[src/rtl/edf_arbiter.sv]
// Earliest-deadline-first selector: scans one source per cycle and publishes the
// enabled pending source with the smallest deadline, with a claim/clear handshake.
//
// state  | meaning
// -------+-----------------------------------------------------------
// SCAN   | evaluate source idx against the running best, idx 0..NrSrc-1
// COMMIT | copy running best into the published registers, restart scan
module edf_arbiter #(
  parameter int unsigned NrSrc   = 8,
  parameter int unsigned TsWidth = 64,
  parameter int unsigned IdWidth = $clog2(NrSrc)
) (
  input  logic                            clk_i,
  input  logic                            rst_ni,
  input  logic [NrSrc-1:0][TsWidth-1:0]   dl_i,
  input  logic [NrSrc-1:0]                ip_i,
  input  logic [NrSrc-1:0]                ie_i,
  input  logic                            claim_i,
  output logic                            irq_o,
  output logic [IdWidth-1:0]              id_o,
  output logic [TsWidth-1:0]              dl_o,
  output logic [NrSrc-1:0]                clr_o
);

  typedef enum logic {SCAN, COMMIT} state_e;

  localparam logic [IdWidth-1:0] LastIdx = IdWidth'(NrSrc - 1);

  state_e               state_q, state_d;
  logic [IdWidth-1:0]   idx_q, idx_d;
  logic                 found_q, found_d;
  logic [IdWidth-1:0]   best_id_q, best_id_d;
  logic [TsWidth-1:0]   best_dl_q, best_dl_d;
  logic                 pub_valid_q, pub_valid_d;
  logic [IdWidth-1:0]   pub_id_q, pub_id_d;
  logic [TsWidth-1:0]   pub_dl_q, pub_dl_d;
  logic [NrSrc-1:0]     clr_q, clr_d;

  logic                 cand;
  logic                 take;
  logic                 claim_ok;

  // The published source is re-qualified every cycle so a dropped pending or
  // enable hides it immediately rather than at the next commit.
  assign irq_o    = pub_valid_q & ip_i[pub_id_q] & ie_i[pub_id_q];
  assign claim_ok = claim_i & irq_o;
  assign cand     = ip_i[idx_q] & ie_i[idx_q];
  assign take     = cand & (~found_q | (dl_i[idx_q] < best_dl_q));

  assign id_o  = pub_id_q;
  assign dl_o  = pub_dl_q;
  assign clr_o = clr_q;

  always_ff @(posedge clk_i or negedge rst_ni) begin
    if (!rst_ni) begin
      state_q     <= SCAN;
      idx_q       <= '0;
      found_q     <= 1'b0;
      best_id_q   <= '0;
      best_dl_q   <= '0;
      pub_valid_q <= 1'b0;
      pub_id_q    <= '0;
      pub_dl_q    <= '0;
      clr_q       <= '0;
    end else begin
      state_q     <= state_d;
      idx_q       <= idx_d;
      found_q     <= found_d;
      best_id_q   <= best_id_d;
      best_dl_q   <= best_dl_d;
      pub_valid_q <= pub_valid_d;
      pub_id_q    <= pub_id_d;
      pub_dl_q    <= pub_dl_d;
      clr_q       <= clr_d;
    end
  end

  always_comb begin
    state_d     = state_q;
    idx_d       = idx_q;
    found_d     = found_q;
    best_id_d   = best_id_q;
    best_dl_d   = best_dl_q;
    pub_valid_d = pub_valid_q;
    pub_id_d    = pub_id_q;
    pub_dl_d    = pub_dl_q;
    clr_d       = '0;

    if (claim_ok) begin
      // A claim wins over a coinciding commit and restarts the scan from scratch.
      pub_valid_d = 1'b0;
      clr_d       = NrSrc'(1) << pub_id_q;
      state_d     = SCAN;
      idx_d       = '0;
      found_d     = 1'b0;
      best_id_d   = '0;
      best_dl_d   = '0;
    end else begin
      case (state_q)
        SCAN: begin
          if (take) begin
            found_d   = 1'b1;
            best_id_d = idx_q;
            best_dl_d = dl_i[idx_q];
          end
          if (idx_q == LastIdx) begin
            state_d = COMMIT;
            idx_d   = '0;
          end else begin
            idx_d = idx_q + 1'b1;
          end
        end
        COMMIT: begin
          pub_valid_d = found_q;
          if (found_q) begin
            pub_id_d = best_id_q;
            pub_dl_d = best_dl_q;
          end
          found_d   = 1'b0;
          best_id_d = '0;
          best_dl_d = '0;
          state_d   = SCAN;
          idx_d     = '0;
        end
        default: begin
          state_d = SCAN;
          idx_d   = '0;
        end
      endcase
    end
  end

endmodule

[config.mk]
export PLATFORM = asap7
export DESIGN_NAME = edf_arbiter
export DESIGN_NICKNAME = d
export VERILOG_FILES = /design/src/rtl/edf_arbiter.sv
export SDC_FILE = /design/constraint.sdc
export NUM_CORES = 1
export LEC_CHECK = 0
export ABC_AREA = 1
export BUFFER_PORTS_ARGS = -buffer_cell BUFx2_ASAP7_75t_R
export CORE_MARGIN = 1
export CORE_UTILIZATION = 55
export CORNER = TC
export DETAILED_ROUTE_END_ITERATION = 6
export GPL_ROUTABILITY_DRIVEN = 0
export MAX_ROUTING_LAYER = M5
export PLACE_DENSITY = 0.84
export SLEW_MARGIN = 20
export SYNTH_ARGS = -nofsm -noshare
export SYNTH_HDL_FRONTEND = slang
export SYNTH_SLANG_ARGS = --single-unit
[constraint.sdc]
# times in ps, capacitances in fF
create_clock -name clk_i -period 680 [get_ports clk_i]
set_clock_uncertainty 15 [all_clocks]
set_input_delay 136 -clock clk_i [delete_from_list [all_inputs] [get_ports clk_i]]
set_output_delay 136 -clock clk_i [all_outputs]
set_load 5 [all_outputs]
==> results.ini, run 1 <==
[detailed_routing]
highest_layer = M5
antenna_left = 0
dr_wl_m3_um = 3770
wl_m4_um = 1160
dr.first_iter.drc_count = 449
wl_um = 7910
wl_per_cell_um = 2.37
viasPerCell = 7.22
m2Wirelength_um = 2580
vias = 24049
drt_pass1_iterations = 4
drcViolationCount = 0

[place]
place_worst_setup_slack_ps = 66.0
placed_area_sq_um = 320
hpwl_um = 6340
port_buffers = 606

[yosys]
synth_cells = 2485
ys_warn_count = 1
ys_seq_area_share_pct = 20.5
synth-seq-cells = 148
syn_area_sq_um = 274
syn_area_per_cell_sq_um = 0.110
yosysUniqueCellTypes = 30

[floorplanning]
num_rows = 82
core_sq_um = 493
initial_core_util_pct = 55.6
io_pins = 607
die_h_um = 24.3
chipWidth_um = 24.3
dieArea_sq_um = 591

[critical_path]
cp_max_fo = 92
slowest_stage = DFFASRHQNx1
required_ps = 737
endpoint = best_dl_q[25]$_DFFE_PN0P_
start_kind = register
r2r-end = best_dl_q[25]$_DFFE_PN0P_
path_buf_inv = 3
worst_r2r_path_depth = 19
end_kind = register
arrival_ps = 723
cp-startpoint = idx_q[1]$_DFF_PN0_
r2r-start = idx_q[1]$_DFF_PN0_
path_common_cell = NAND2x1
regToRegSetupSlack_ps = 15
crit_chain = BUFx6f > BUFx10 > OAI21x1 > OAI21x1 > NOR2x1 > NOR2x1 > NAND2x1 > NAND2x1 > NOR2x1 > NAND2x1 > OAI21x1 > NAND2x1 > AOI21x1 > OAI21x1 > AOI21x1 > NOR2x2 > BUFx6f > NAND2x1 > AOI21x1
cpLargestDelayFamily = simple AND/OR/NAND/NOR gates
worstSetupPathType = register to register
crit_cells = 19
cpPeakStageDelay_ps = 84

[clock_network]
hold_buffers = 0
h-tree-depth = 4
numCtsBuffers = 17
clock_latency_ps = 87
tritoncts = done
cts_buffer_depth = 2
ctsRootBufferMaster = BUFx8
cts.sinks = 148
post-cts-setup-buffers = 0
path_clk_slew_ps = 13
cts-resized-gates = 0

[worst_hold_path]
holdCritPathClass = register to register

[timing]
worst_pin_slew_ps = 284
finalHoldViolCount = 0
timing.final.crit_share_pct = 97.9
layout_min_cycle_time_ps = 665
rsz0062_at_grt = false
max_freq_ghz = 1.50
fin_ws_ps = 14.6
slew_headroom_pct = 11.2
drv_slew = 0
fin_setup_tns_ps = 0
finalSetupViolations = 0

[power_and_ir_drop]
p_per_area_nw_per_um2 = 12500
p_total_uw = 4130
power_frac_clock_pct = 7.9
peakVddDrop_mv = 6.75
switching_share_pct = 58.4
p_leak_uw = 0.226
pwr-share-seq_pct = 11.6
comb_power_share_pct = 80.6
power.internal_uw = 1720
switching_power_uw = 2410

[grt]
grt_start_max_net_pins = 105
grt_usage_pct = 20.9
grt_pass1_vias = 22769
grt_pass1_wl_um = 11900
grt_overflow = 0

[finish]
drive_above_1_share_pct = 27.1
fin_nets = 3686
design_area_sq_um = 329
syn_to_final_growth_pct = 20.3
num_antenna_cells = 0
final_util_pct = 66.9
nFillCells = 2555

[job]
maxCapViolations = 0

[status]
status = complete, no violations

cells in the mapped netlist (all sizes together):
master | number | share of area (%)
NOR2 | 473 | 15
XOR2 | 6 | 0.35
OR2 | 77 | 2.5
AO221 | 1 | 0.053
AOI211 | 2 | 0.13
AND2 | 44 | 1.4
NAND3 | 33 | 1.9
OR3 | 5 | 0.16
NOR3 | 24 | 1.4
AO21 | 87 | 2.8
DFFASRHQN | 148 | 20
INV | 334 | 5.4
AOI21 | 232 | 9.9
OAI21 | 463 | 20
OA211 | 2 | 0.085
AO22 | 7 | 0.34
NAND2 | 334 | 11
TIEHI | 1 | 0.016
AND3 | 26 | 0.83
BUF | 150 | 5.5
OA21 | 36 | 1.3
per-stage QoR:
step / cells / hold WS [ps]
after global placement: 3296 / 42.4
after global routing: 3332 / 38.4
after floorplan: 2632 / 40.1
after detailed placement: 3296 / 43.4
after CTS: 3328 / 43.1
final: 3332 / 42.4
power groups by stage:
stage | registers, uW | logic, uW | clock network [uW]
floorplan | 467 | 2920 | 0
global placement | 481 | 3230 | 0
detailed placement | 482 | 3290 | 0
CTS | 478 | 3290 | 327
global route | 484 | 3470 | 338
finish | 478 | 3330 | 325
logic make-up after synthesis:
group,Yosys count,share of synthesized area (%)
AOI/OAI and AO/OA,830,34.3
xor gates and xnor gates,6,0.351
buffers and inverters,484,10.8
DFF,148,20.5
other,1,0.0160
and+or+nand+nor,1016,34.0
layer usage:
layer | GRT usage [%] | up-vias
M1 | - | 9104
M2 | 35.2 | 12604
M3 | 32.3 | 1990
M4 | 5.82 | 351
M5 | 5.16 | 0
M6 | - | 0
M7 | - | -
final cells by class:
cell class / instances / area, sq um / area share, %
timing repair buffer: 654 / 51.6 / 15.7
clock buffer: 21 / 5.96 / 1.81
sequential: 148 / 56.1 / 17.0
multi-input combinational: 1852 / 188 / 57.1
tap: 164 / 4.78 / 1.45
inverter: 334 / 14.8 / 4.51
clock inverter: 11 / 1.52 / 0.460
tie: 148 / 6.47 / 1.97
cell usage in the layout (no fill, tap or decap), types with 24 or more instances in the layout:
cell type	count
DFFASRHQNx1	148
NAND3x1	33
TIEHIx1	148
AND2x2	44
NAND2x1	333
OAI21x1	463
OA21x2	36
NOR3x1	24
BUFx2	606
INVx1	329
OR2x2	77
NOR2x1	471
AND3x1	26
AOI21x1	232
AO21x1	87
worst register-to-register path: cells and delay by family (launching register included):
| family | cells | stage delay, ps |
|---|---|---|
| compound gates | 7 | 255 |
| buf+inv | 3 | 111 |
| flops | 1 | 84 |
| simple gates | 9 | 190 |
state kept, by name, summed over array words and instances (netlist names):
register	cells
clr_o	8
dl_o	64
best_dl_q	64
pub_valid_q	1
best_id_q	3
idx_q	3
found_q	1
id_o	3
state_q	1
how the worst min path moves through the flow:
stage | startpoint | end | slack [ps] | depth (start not counted)
3_3_place_gp | pub_valid_q$_DFFE_PN0P_ | pub_valid_q$_DFFE_PN0P_ | 42 | 1
2_1_floorplan | pub_valid_q$_DFFE_PN0P_ | pub_valid_q$_DFFE_PN0P_ | 40 | 1
5_1_grt | rst_ni | dl_o[22]$_DFFE_PN0P_ | 38 | 1
6_report | pub_valid_q$_DFFE_PN0P_ | pub_valid_q$_DFFE_PN0P_ | 42 | 1
4_1_cts | pub_valid_q$_DFFE_PN0P_ | pub_valid_q$_DFFE_PN0P_ | 43 | 1
3_5_place_dp | pub_valid_q$_DFFE_PN0P_ | pub_valid_q$_DFFE_PN0P_ | 43 | 1
(Power assumes the default switching activity.)
==> run 2, diff against run 1 <==
GPL_TIMING_DRIVEN = 0   (was unset)
==> results.ini, run 2 (synthesized netlist as in run 1, its figures left out) <==
[status]
status = complete, no violations

[job]
maxCapViolations = 0  ; unchanged

[critical_path]
end_kind = register
path_common_cell = NAND2x1
path_buf_inv = 5  ; +2
regToRegSetupSlack_ps = 32  ; +18 ps
arrival_ps = 695  ; -28 ps
cp_max_fo = 10  ; -89%
cpLargestDelayFamily = buffers and inverters
crit_chain = INVx1 > BUFx3 > BUFx3 > BUFx2 > NAND2x1 > AOI21x1 > NOR2x1 > NAND2x1 > NOR3x1 > NAND2x1 > AOI21x1 > OAI21x1 > AOI21x1 > OAI21x1 > BUFx4f > NAND2x1 > NAND2x1
cpPeakStageDelay_ps = 72  ; -11 ps
start_kind = register
required_ps = 727  ; -10 ps
slowest_stage = DFFASRHQNx1
worstSetupPathType = register to register

[floorplanning]
io_pins = 607  ; unchanged
chipWidth_um = 24.3  ; unchanged
die_h_um = 24.3  ; unchanged
num_rows = 82  ; unchanged
initial_core_util_pct = 55.6  ; unchanged
core_sq_um = 493  ; unchanged
dieArea_sq_um = 591  ; unchanged

[timing]
worst_pin_slew_ps = 159  ; -125 ps
max_freq_ghz = 1.54  ; +2.7%
slew_headroom_pct = 50.3  ; +39 points
finalHoldViolCount = 0  ; unchanged
layout_min_cycle_time_ps = 648  ; -17.6 ps
finalSetupViolations = 0  ; unchanged
fin_setup_tns_ps = 0  ; unchanged
drv_slew = 0  ; unchanged
timing.final.crit_share_pct = 95.3  ; -2.6 points
rsz0062_at_grt = false

[place]
port_buffers = 606  ; unchanged
hpwl_um = 8840  ; +39%
dp_cells = 3404  ; +3.3%

[power_and_ir_drop]
p_leak_uw = 0.235  ; +4.1%
p_per_area_nw_per_um2 = 13200  ; +4.9%
peakVddDrop_mv = 4.64  ; -31%

[finish]
fin_cells = 3438  ; +3.2%
multi_input_area_sq_um = 188  ; unchanged
seq_area_sq_um = 56.1  ; unchanged
mostFrequentLayoutCells = BUFx2, NOR2x1, OAI21x1
nFillCells = 2653  ; +3.8%
layout_commonest_cell = BUFx2
drive_above_1_share_pct = 29.4  ; +2.3 points
fin_nets = 3792  ; +2.9%
syn_to_final_growth_pct = 23.4
num_antenna_cells = 0  ; unchanged

[detailed_routing]
wl_um = 11100  ; +40%
drt_pass1_iterations = 5  ; +1
drcViolationCount = 0  ; unchanged
wl_per_cell_um = 3.23  ; +36%
vias = 26825  ; +12%
antenna_left = 0  ; unchanged
viasPerCell = 7.80  ; +8.1%
dr.first_iter.drc_count = 362  ; -19%

[clock_network]
h-tree-depth = 4  ; unchanged
path_clk_slew_ps = 16  ; +3 ps
numCtsBuffers = 17  ; unchanged
tritoncts = done
clock_latency_ps = 84  ; -3 ps
ctsRootBufferMaster = BUFx8
cts.sinks = 148  ; unchanged
cts_buffer_depth = 2  ; unchanged

[grt]
grt_pass1_wl_um = 15300  ; +28%
grt_start_max_net_pins = 57  ; -46%
grt_overflow = 0  ; unchanged
grt_usage_pct = 29.0  ; +8.1 points
grt_pass1_vias = 24611  ; +8.1%

[worst_hold_path]
holdCritPathClass = input pin to async pin

-- run 2: final cells by class --
class	instances	area share [%]
Multi-Input combinational cell	1852	55.7
Buffer	150	4.42
Clock buffer	19	1.61
Sequential cell	148	16.6
Timing Repair Buffer	610	13.4
Clock inverter	13	0.613
Tie cell	148	1.92
Inverter	334	4.34
Tap cell	164	1.42
-- run 2: routing by layer --
| metal | share of wire [%] | wire length, um | up-vias | GRT usage (%) |
|---|---|---|---|---|
| M7 | 0 | 0 | - | - |
| M6 | 0 | 0 | 0 | - |
| M5 | 6.9 | 764 | 0 | 9.16 |
| M4 | 18 | 2020 | 600 | 10.8 |
| M3 | 46 | 5100 | 3063 | 44.0 |
| M2 | 29 | 3220 | 13846 | 45.6 |
| M1 | - | - | 9316 | - |
-- run 2: worst reg2reg max path, stage by stage (launching register included) --
cell         delay, ps
DFFASRHQNx1         72
INVx1               32
BUFx3               47
BUFx3               56
BUFx2               66
NAND2x1             24
AOI21x1             22
NOR2x1              21
NAND2x1             28
NOR3x1              28
NAND2x1             22
AOI21x1             17
OAI21x1             17
AOI21x1             28
OAI21x1             48
BUFx4f              47
NAND2x1             23
NAND2x1             15
-- run 2: per-stage QoR --
step	hold WS (ps)	cell area (sq um)	util [%]	power [uW]	setup WS, ps
after global placement	42.2	329	66.9	3980	33.8
after CTS	34.2	338	68.6	4360	17.7
after floorplan	40.1	280	-	3380	142
after detailed placement	42.6	330	67.0	4040	26.3
after global routing	32.4	338	68.6	4540	24.3
final	33.6	338	68.6	4450	32.1
-- run 2: what timing repair did --
action,4_1_cts,5_1_grt
endpoints found under the hold margin,0,0
gates resized for setup,0,0
hold buffers,0,0
setup endpoints to repair,0,35
setup buffers,0,2
-- run 2: report_power, final --
| group | internal (uW) | switching, uW |
|---|---|---|
| Clock | 182 | 140 |
| Sequential | 394 | 85.0 |
| Combinational | 1190 | 2460 |
-- run 2: final timing paths --
kind	start	to	depth (start not counted)
min in group clk_i	pub_valid_q$_DFFE_PN0P_	pub_valid_q$_DFFE_PN0P_	1
worst max register to register	idx_q[2]$_DFF_PN0_	best_dl_q[54]$_DFFE_PN0P_	17
worst max-delay path	idx_q[2]$_DFF_PN0_	best_dl_q[54]$_DFFE_PN0P_	17
max in group asynchronous	rst_ni	clr_o[7]$_DFF_PN0_	2
worst min-delay path	rst_ni	best_dl_q[18]$_DFFE_PN0P_	1
worst min register to register	pub_valid_q$_DFFE_PN0P_	pub_valid_q$_DFFE_PN0P_	1
==> run 3, diff against run 2 <==
SETUP_SLACK_MARGIN = 50.0   (was unset)
==> results.ini, run 3 (synthesized netlist as in run 1, its figures left out) <==
[status]
status = complete, no violations

[critical_path]
path_common_cell = NAND2x1
worstSetupPathType = register to register
end_kind = register
arrival_ps = 672  ; -22 ps
start_kind = register
cpPeakStageDelay_ps = 72  ; about the same
cp_max_fo = 10  ; unchanged
required_ps = 727  ; about the same
r2r-end = best_dl_q[32]$_DFFE_PN0P_
regToRegSetupSlack_ps = 54  ; +22 ps
slowest_stage = DFFASRHQNx1
crit_chain = INVx1 > BUFx3 > BUFx4f > BUFx3 > NAND3x1 > AOI21x1 > NOR2x1 > NAND2x1 > NOR3x1 > NAND2x1 > AOI21x1 > OAI21x1 > AOI21x1 > OAI21x1 > BUFx3 > BUFx6f > NAND2x1 > NAND2x1
r2r-start = idx_q[2]$_DFF_PN0_
worst_r2r_path_depth = 18  ; +1

[timing]
drv_slew = 0  ; unchanged
layout_min_cycle_time_ps = 626  ; -22.1 ps
max_freq_ghz = 1.60  ; +3.5%
rsz0062_at_grt = false
worst_pin_slew_ps = 145  ; -13.5 ps
finalHoldViolCount = 0  ; unchanged
slew_headroom_pct = 54.6  ; +4.2 points
fin_setup_tns_ps = 0  ; unchanged
hold_ws_ps = 32.3  ; -1.24 ps
finalSetupViolations = 0  ; unchanged
fin_ws_ps = 54.3  ; +22.1 ps
timing.final.crit_share_pct = 92.0  ; -3.3 points

[finish]
drive_above_1_share_pct = 29.6  ; +0.23 points
mostFrequentLayoutCells = BUFx2, NOR2x1, OAI21x1
fin_nets = 3800  ; +0.21%
design_area_sq_um = 339  ; +0.35%
syn_to_final_growth_pct = 23.8
nFillCells = 2646  ; -0.26%
num_antenna_cells = 0  ; unchanged
layout_commonest_cell = BUFx2
seq_area_sq_um = 56.1  ; unchanged
multi_input_area_sq_um = 188  ; about the same
final_util_pct = 68.9  ; +0.24 points

[clock_network]
numCtsBuffers = 17  ; unchanged
cts.sinks = 148  ; unchanged
tritoncts = done
h-tree-depth = 4  ; unchanged
cts_buffer_depth = 2  ; unchanged
clock_latency_ps = 84  ; about the same
path_clk_slew_ps = 16  ; about the same
ctsRootBufferMaster = BUFx8
hold_buffers = 0  ; unchanged

[grt]
grt_overflow = 0  ; unchanged
grt_usage_pct = 29.0  ; about the same
grt_pass1_wl_um = 15300  ; about the same
grt_start_max_net_pins = 57  ; unchanged
grt_pass1_vias = 24613  ; +0.0081%

[power_and_ir_drop]
peakVddDrop_mv = 4.69  ; +1.2%
p_per_area_nw_per_um2 = 13200  ; +0.40%
p_leak_uw = 0.237  ; +0.78%

[job]
maxCapViolations = 0  ; unchanged

[place]
port_buffers = 606  ; unchanged
place_worst_setup_slack_ps = 26.3  ; unchanged
hpwl_um = 8840  ; unchanged
placed_area_sq_um = 330  ; unchanged

[floorplanning]
chipWidth_um = 24.3  ; unchanged
io_pins = 607  ; unchanged
dieArea_sq_um = 591  ; unchanged
die_h_um = 24.3  ; unchanged
core_sq_um = 493  ; unchanged
num_rows = 82  ; unchanged
initial_core_util_pct = 55.6  ; unchanged

[detailed_routing]
vias = 26805  ; -0.075%
drt_pass1_iterations = 7  ; +2
wl_um = 11100  ; about the same
wl_per_cell_um = 3.22  ; -0.24%
viasPerCell = 7.78  ; -0.31%
drcViolationCount = 0  ; unchanged
antenna_left = 0  ; unchanged
dr.first_iter.drc_count = 327  ; -9.7%

[worst_hold_path]
holdCritPathClass = input pin to async pin

==> run 3: changes by cell type in the layout (fill, tap and decap cells not counted) <==
cell	delta
BUFx3	+11
BUFx2	-8
BUFx6f	+3
BUFx4f	+2
INVx2	-1
INVx3	+1
NAND2x1	-1
NAND2x2	+1
NOR2x1	-1
NOR2x2	+1
==> run 3: worst max-delay path by stage <==
stage | startpoint | end | slack (ps) | depth (start not counted)
6_report | idx_q[2]$_DFF_PN0_ | best_dl_q[32]$_DFFE_PN0P_ | 54 | 18
3_3_place_gp | idx_q[2]$_DFF_PN0_ | best_dl_q[5]$_DFFE_PN0P_ | 34 | 17
2_1_floorplan | dl_i[507] | best_dl_q[50]$_DFFE_PN0P_ | 142 | 18
3_5_place_dp | idx_q[0]$_DFF_PN0_ | best_dl_q[5]$_DFFE_PN0P_ | 26 | 19
5_1_grt | idx_q[0]$_DFF_PN0_ | best_dl_q[32]$_DFFE_PN0P_ | 49 | 20
4_1_cts | idx_q[2]$_DFF_PN0_ | best_dl_q[54]$_DFFE_PN0P_ | 57 | 17
==> run 3: final cells by class <==
cell class | instances | area share (%)
tie cells | 148 | 1.91
inverters | 334 | 4.33
well taps | 164 | 1.41
plain buffers | 150 | 4.51
flip-flops and latches | 148 | 16.5
repair buffers | 618 | 13.6
multi-input cells | 1852 | 55.5
clock buffers | 19 | 1.61
clock inverters | 13 | 0.610
==> run 3: repair_timing <==
action                                  4_1_cts  5_1_grt
setup buffers                                 2        8
cloned                                        0        0
resized for setup                             0       20
endpoints found under the setup margin       60       60
pin swaps                                     1        1
==> run 3: per-stage QoR <==
stage / power (uW) / instances
final: 4480 / 3446
after global routing: 4570 / 3446
after CTS: 4370 / 3438
after detailed placement: 4040 / 3404
after global placement: 3980 / 3402
after floorplan: 3380 / 2632
==> run 3: routing by layer <==
layer	track usage (%)	wire length, um
M4	10.8	2040
M7	-	0
M2	45.6	3210
M3	44.0	5090
M6	-	0
M5	9.16	757
==> run 3: worst max-delay path, delay by kind of cell, from the launching register on <==
| kind | cells | cell delay [ps] |
|---|---|---|
| DFF | 1 | 72 |
| AOI/OAI and AO/OA | 5 | 132 |
| and+or+nand+nor | 7 | 143 |
| buffers and inverters | 6 | 220 |
==> run 3: power breakdown <==
part	switching, uW	internal (uW)
clock network	140	182
logic	2460	1220
registers	85.1	394
